[src/rtl/packet_deframer.sv]
// Bit-serial packet deframer: hunts for a sync preamble, then collects
// indexed byte fields into slots and emits the packet once every slot is filled.
module packet_deframer #(
   parameter int                         PACKET_WIDTH    = 4,
   parameter int                         INDEX_WIDTH     = 2,
   parameter int                         PREAMBLE_LENGTH = 8,
   parameter logic [PREAMBLE_LENGTH-1:0] PREAMBLE        = 8'hD5,
   parameter int                         TIMEOUT         = 64
) (
   input  logic                      clk,
   input  logic                      rst_n,
   input  logic                      bit_in,
   input  logic                      bit_valid,
   output logic [8*PACKET_WIDTH-1:0] packet_out,
   output logic                      packet_valid,
   output logic                      err_index,
   output logic                      err_dup,
   output logic                      err_timeout,
   output logic                      locked
);

   localparam int FIELD_WIDTH = INDEX_WIDTH + 8;
   localparam int BIT_CNT_W   = $clog2(FIELD_WIDTH);
   localparam int FIELD_CNT_W = $clog2(PACKET_WIDTH + 1);
   localparam int IDLE_CNT_W  = $clog2(TIMEOUT + 1);

   typedef enum logic {HUNT, FIELD} state_t;

   state_t                    state, state_next;
   logic [PREAMBLE_LENGTH-1:0] pre_reg, hunt_shift;
   logic [FIELD_WIDTH-1:0]    field_reg, field_shift;
   logic [BIT_CNT_W-1:0]      bit_cnt;
   logic [FIELD_CNT_W-1:0]    field_cnt;
   logic [IDLE_CNT_W-1:0]     idle_cnt;
   logic [PACKET_WIDTH-1:0]   seen, seen_next;
   logic [8*PACKET_WIDTH-1:0] slots, slots_next;
   logic [31:0]               idx_ext;
   logic                      pre_hit, last_bit, idx_bad, seen_hit, dup;
   logic                      write_ok, done, timeout, leave_field;

   assign hunt_shift  = {pre_reg[PREAMBLE_LENGTH-2:0], bit_in};
   assign field_shift = {field_reg[FIELD_WIDTH-2:0], bit_in};
   assign idx_ext     = 32'(field_shift[FIELD_WIDTH-1:8]);

   assign pre_hit  = (state == HUNT) && bit_valid && (hunt_shift == PREAMBLE);
   assign last_bit = (state == FIELD) && bit_valid && (bit_cnt == BIT_CNT_W'(FIELD_WIDTH - 1));
   assign idx_bad  = last_bit && (idx_ext >= 32'(PACKET_WIDTH));
   assign dup      = last_bit && !idx_bad && seen_hit;
   assign write_ok = last_bit && !idx_bad && !seen_hit;
   assign done     = write_ok && (field_cnt == FIELD_CNT_W'(PACKET_WIDTH - 1));
   assign timeout  = (state == FIELD) && !bit_valid && (idle_cnt == IDLE_CNT_W'(TIMEOUT - 1));
   assign locked   = (state == FIELD);

   // NOTE: every variable written in an always_comb gets a default first so no latch is inferred.
   always_comb begin : seen_lookup
      seen_hit = 1'b0;
      for (int i = 0; i < PACKET_WIDTH; i++)
         if (idx_ext == 32'(i)) seen_hit = seen[i];
   end

   always_comb begin : slot_write
      slots_next = slots;
      seen_next  = seen;
      if (write_ok)
         for (int i = 0; i < PACKET_WIDTH; i++)
            if (idx_ext == 32'(i)) begin
               slots_next[8*i +: 8] = field_shift[7:0];
               seen_next[i]         = 1'b1;
            end
   end

   always_comb begin : next_state
      state_next = state;
      case (state)
         HUNT:    if (pre_hit) state_next = FIELD;
         FIELD:   if (idx_bad || dup || done || timeout) state_next = HUNT;
         default: state_next = HUNT;
      endcase
   end

   assign leave_field = (state == FIELD) && (state_next == HUNT);

   // NOTE: sequential state uses non-blocking assignments so all flops update from pre-edge values.
   always_ff @(posedge clk or negedge rst_n) begin : state_reg
      if (!rst_n) state <= HUNT;
      else        state <= state_next;
   end

   // NOTE: the slot storage is reset too, so an aborted-then-reset block never exposes stale bytes.
   always_ff @(posedge clk or negedge rst_n) begin : datapath
      if (!rst_n) begin
         pre_reg      <= '0;
         field_reg    <= '0;
         bit_cnt      <= '0;
         field_cnt    <= '0;
         idle_cnt     <= '0;
         seen         <= '0;
         slots        <= '0;
         packet_out   <= '0;
         packet_valid <= 1'b0;
         err_index    <= 1'b0;
         err_dup      <= 1'b0;
         err_timeout  <= 1'b0;
      end else begin
         packet_valid <= done;
         err_index    <= idx_bad;
         err_dup      <= dup;
         err_timeout  <= timeout;
         if (state == HUNT) begin
            if (bit_valid) pre_reg <= hunt_shift;
            if (pre_hit) begin
               field_reg <= '0;
               bit_cnt   <= '0;
               field_cnt <= '0;
               idle_cnt  <= '0;
               seen      <= '0;
            end
         end else if (leave_field) begin
            // Hunting restarts from an empty window after any frame end.
            pre_reg <= '0;
            if (done) begin
               slots      <= slots_next;
               packet_out <= slots_next;
            end
         end else if (bit_valid) begin
            idle_cnt  <= '0;
            field_reg <= field_shift;
            bit_cnt   <= last_bit ? '0 : bit_cnt + 1'b1;
            if (write_ok) begin
               slots     <= slots_next;
               seen      <= seen_next;
               field_cnt <= field_cnt + 1'b1;
            end
         end else begin
            idle_cnt <= idle_cnt + 1'b1;
         end
      end
   end

endmodule

[config.mk]
export PLATFORM = asap7
export DESIGN_NAME = packet_deframer
export DESIGN_NICKNAME = d
export VERILOG_FILES = /design/src/rtl/packet_deframer.sv
export SDC_FILE = /design/constraint.sdc
export NUM_CORES = 1
export LEC_CHECK = 0
export ABC_AREA = 1
export BUFFER_PORTS_ARGS = -buffer_cell BUFx2_ASAP7_75t_R
export CAP_MARGIN = 20
export CORE_UTILIZATION = 65
export CORNER = BC
export DETAILED_ROUTE_END_ITERATION = 7
export PLACE_DENSITY = 0.93
export REMOVE_ABC_BUFFERS = 1
export SYNTH_ARGS = -nofsm -noshare
export SYNTH_HDL_FRONTEND = slang
export SYNTH_SLANG_ARGS = --single-unit
[constraint.sdc]
# times in ps, capacitances in fF
create_clock -name clk -period 450 [get_ports clk]
set_clock_uncertainty 5 [all_clocks]
set_input_delay 67.5 -clock clk [delete_from_list [all_inputs] [get_ports clk]]
set_output_delay 67.5 -clock clk [all_outputs]
set_load 1 [all_outputs]
==> summary.md <==
| Metric | Value |
|---|---|
| Gr usage total | `0.0931` |
| Reg-to-reg critical path startpoint | `field_reg[7]$_DFFE_PN0P_` |
| Final Power | `0.927 mW` |
| First-pass GRT wire length | `about 2000 µm` |
| PD cells | `10900 nW/µm²` |
| Status | `complete, no violations` |
| Post-cts resize count | `0` |
| Die footprint | `164 µm²` |
| Crit path DAT | `391 ps` |
| Port-buffer cells | `39` |
| Drt total wl | `1200 µm` |
| Slew Viols, Final | `0` |
| DRT M2 WL | `just over 400 µm` |
| Compound-Gate Fraction of Synth Area | `0.193` |
| H-tree depth | `3` |
| P_leak | `44.3 nW` |
| Vias in the first global route | `4328` |
| Inserted Clock Buffers | `9` |
| Critical Path Sink Type | `flop` |
| Yosys top cell area share | `0.510` |
| Num rows | `39` |
| DR WL M3 | `about 640 µm` |
| CTS Hold Bufs | `0` |
| Die width | `between 10 and 15 µm` |
| Post-DR vias/cell | `6.47` |
| Max VDD drop | `0.00447 V` |
| CTS tree | `done` |
| Core area | `113 µm²` |
| Final min period | `354 ps` |
| Vias | `4590` |
| Initial Utilization | `0.669` |
| Clock Latency Late Sink | `50 ps` |
| Worst R2R End | `packet_out[19]$_DFFE_PN0P_` |
| Global placement routability congestion | `0.522` |
| Synth top area cells | `DFFASRHQNx1 (51%), OAI21x1 (10%), AO21x1 (6.9%), NOR2x1 (6.6%), INVx1 (4.3%)` |
| Post-CTS setup repair buffer count | `0` |
| Detail Route Antenna Nets | `0` |
| Post-synth top area cell | `DFFASRHQNx1` |
| Fin. Hold Viols | `0` |
| End of the critical path | `packet_out[19]$_DFFE_PN0P_` |
| First-pass iteration count of the detailed router | `4` |
| Setup CP Type | `flop to flop` |
| Yosys cell types | `33` |
| Initial drt markers | `163` |
| Critical path startpoint category | `flop` |
| Rel. slew slack | `0.233` |
| Antenna fix cells | `0` |
| Slew @ Worst Pin | `246 ps` |
| RSZ-0062 raised after global routing | `no` |
| Hold WC Path Type | `input pin to asynchronous set/reset pin` |
| Clock Pin Slew Worst Setup and Hold Paths | `about 23 ps` |
| Xor/xnor share of the synthesized area | `0.00847` |
| Longest Clk Path Bufs | `2` |
| Total of max-cap violations | `0` |
| Synthesis-stage register bit count | `102` |
| Critical path origin | `field_reg[7]$_DFFE_PN0P_` |
| Netlist Area Pre-Place | `around 76 µm²` |
| Largest net degree at the start of global routing | `approximately 100` |
| Reg2Reg Setup Slack | `~96 ps` |
| Share of cells above drive strength 1 | `0.152` |
| Post-synthesis simple-gate area fraction | `0.197` |
| Routed wl M4 | `114 µm` |
| Clock Tree Root | `BUFx4` |
| Final setup fails | `0` |
| Top-Level Pins | `41` |
| Largest family of logic cells by synthesized area | `simple AND/OR/NAND/NOR gates` |
| Primary FF master, synth | `DFFASRHQNx1` |
| Adder-Cell Fraction of Synth Area | `0` |
| Sink Count | `102` |
| Worst Reg2Reg Path Length in Cells | `9` |
| Fin crit share | `0.787` |
| Yosys warning total | `1` |
| NumNets Final | `630` |
| CP required | `487 ps` |
| Fmax | `~2800 MHz` |
| Drt wl/cell | `1.69 µm` |
| Mapped Cells | `503` |
| Mapped Avg Cell Area | `0.151 µm²` |
| Die Y | `12.8 µm` |
| Seq/Total Area, Yosys | `0.510` |
| Worst Path Max Fanout | `29` |
| Synth async-reset ratio | `1.00` |
| Fin Setup TNS | `0 ps` |
| Total grt overflow | `0` |
| DRC | `0` |
| Area growth syn-to-layout | `11.8%` |
| Hpwl dp | `between 800 and 900 µm` |
==> cell usage after synthesis (2+ instances only) <==
library cell / n
NOR2x1: 57
BUFx6f: 4
AO21x1: 60
INVx2: 3
AND2x2: 11
AND4x1: 2
AOI21x1: 7
AND3x1: 4
BUFx2: 24
NOR3x1: 4
INVx1: 75
OAI21x1: 65
OAI22x1: 5
XOR2x2: 3
INVx3: 2
NAND2x2: 6
NOR2x2: 5
NAND2x1: 33
NAND3x1: 16
BUFx12f: 2
BUFx4f: 2
DFFASRHQNx1: 102
==> where the power goes <==
part | total, mW | internal [mW] | leakage (nW) | switching, mW
Clock | 0.194 | 0.0698 | 1.34 | 0.125
Sequential | 0.421 | 0.348 | 12.2 | 0.0733
Combinational | 0.311 | 0.103 | 30.7 | 0.208
==> routing by layer <==
layer	GRT usage	part of all wire
M2	0.212	0.35
M7	0	0
M5	0.0256	0.020
M6	0	0
M3	0.198	0.54
M4	0.0214	0.095
==> per-stage QoR <==
step	instance area, µm²	cells	hold slack [ps]	worst slack [ps]	utilization
floorplan	77.0	571	30.7	-106	-
global placement	82.8	693	32.2	123	0.732
detailed placement	82.8	693	33.0	112	0.732
CTS	84.7	709	27.0	106	0.749
global route	84.7	709	25.7	84.1	0.749
finish	84.7	709	26.6	95.9	0.749
==> final cells by class <==
| class | instances | area [µm²] |
|---|---|---|
| Sequential cell | 102 | 38.7 |
| Multi-Input combinational cell | 286 | 30.3 |
| Fill cell | 521 | 28.4 |
| Tie cell | 103 | 4.51 |
| Inverter | 80 | 3.60 |
| Timing Repair Buffer | 44 | 3.40 |
| Tap cell | 78 | 2.27 |
| Clock buffer | 10 | 1.09 |
| Clock inverter | 6 | 0.831 |
==> critical path, stage by stage, from the launching register on <==
cell,delay [ps]
DFFASRHQNx1,82
INVx2,17
NOR3x1,15
NOR2x2,11
NAND2x2,15
NOR2x2,37
NAND2x1,88
NOR2x1,27
OAI21x1,18
OAI21x1,13
==> worst min path at each step <==
| stage | from | end | slack (ps) | cells after the start |
|---|---|---|---|---|
| after global routing | bit_in | pre_reg[0]$_DFFE_PN0P_ | 26 | 3 |
| final | rst_n | packet_out[30]$_DFFE_PN0P_ | 27 | 2 |
| after global placement | field_cnt[2]$_DFFE_PN0P_ | field_cnt[2]$_DFFE_PN0P_ | 32 | 1 |
| after detailed placement | field_cnt[2]$_DFFE_PN0P_ | field_cnt[2]$_DFFE_PN0P_ | 33 | 1 |
| after CTS | bit_in | pre_reg[0]$_DFFE_PN0P_ | 27 | 3 |
| after floorplan | field_cnt[2]$_DFFE_PN0P_ | field_cnt[2]$_DFFE_PN0P_ | 31 | 1 |
==> cells by family (layout without fill, tap and decap cells) <==
kind of cell	count (synthesis)	in the layout
and+or+nand+nor	143	143
AOI/OAI and AO/OA	139	139
buffers and inverters	113	140
DFF	102	102
xor gates and xnor gates	4	4
other	2	103
==> cells in the final DEF, fill, tap and decap left out, drive strengths merged <==
cell       netlist  layout
CKINVDC          0       1
TIELO            1       1
XOR2             3       3
NAND2           39      39
AND4             2       2
INV             80      85
NOR3             5       5
NAND3           16      16
OR3              1       1
OR4              1       1
DFFASRHQN      102     102
OAI21           65      65
AOI21            7       7
OA21             1       1
AND3             4       4
AND2            12      12
XNOR2            1       1
TIEHI            1     102
OAI22            5       5
AOI211           1       1
AO21            60      60
OR2              1       1
NOR2            62      62
BUF             33      54
Note: power is estimated with default switching activity, not from simulation.
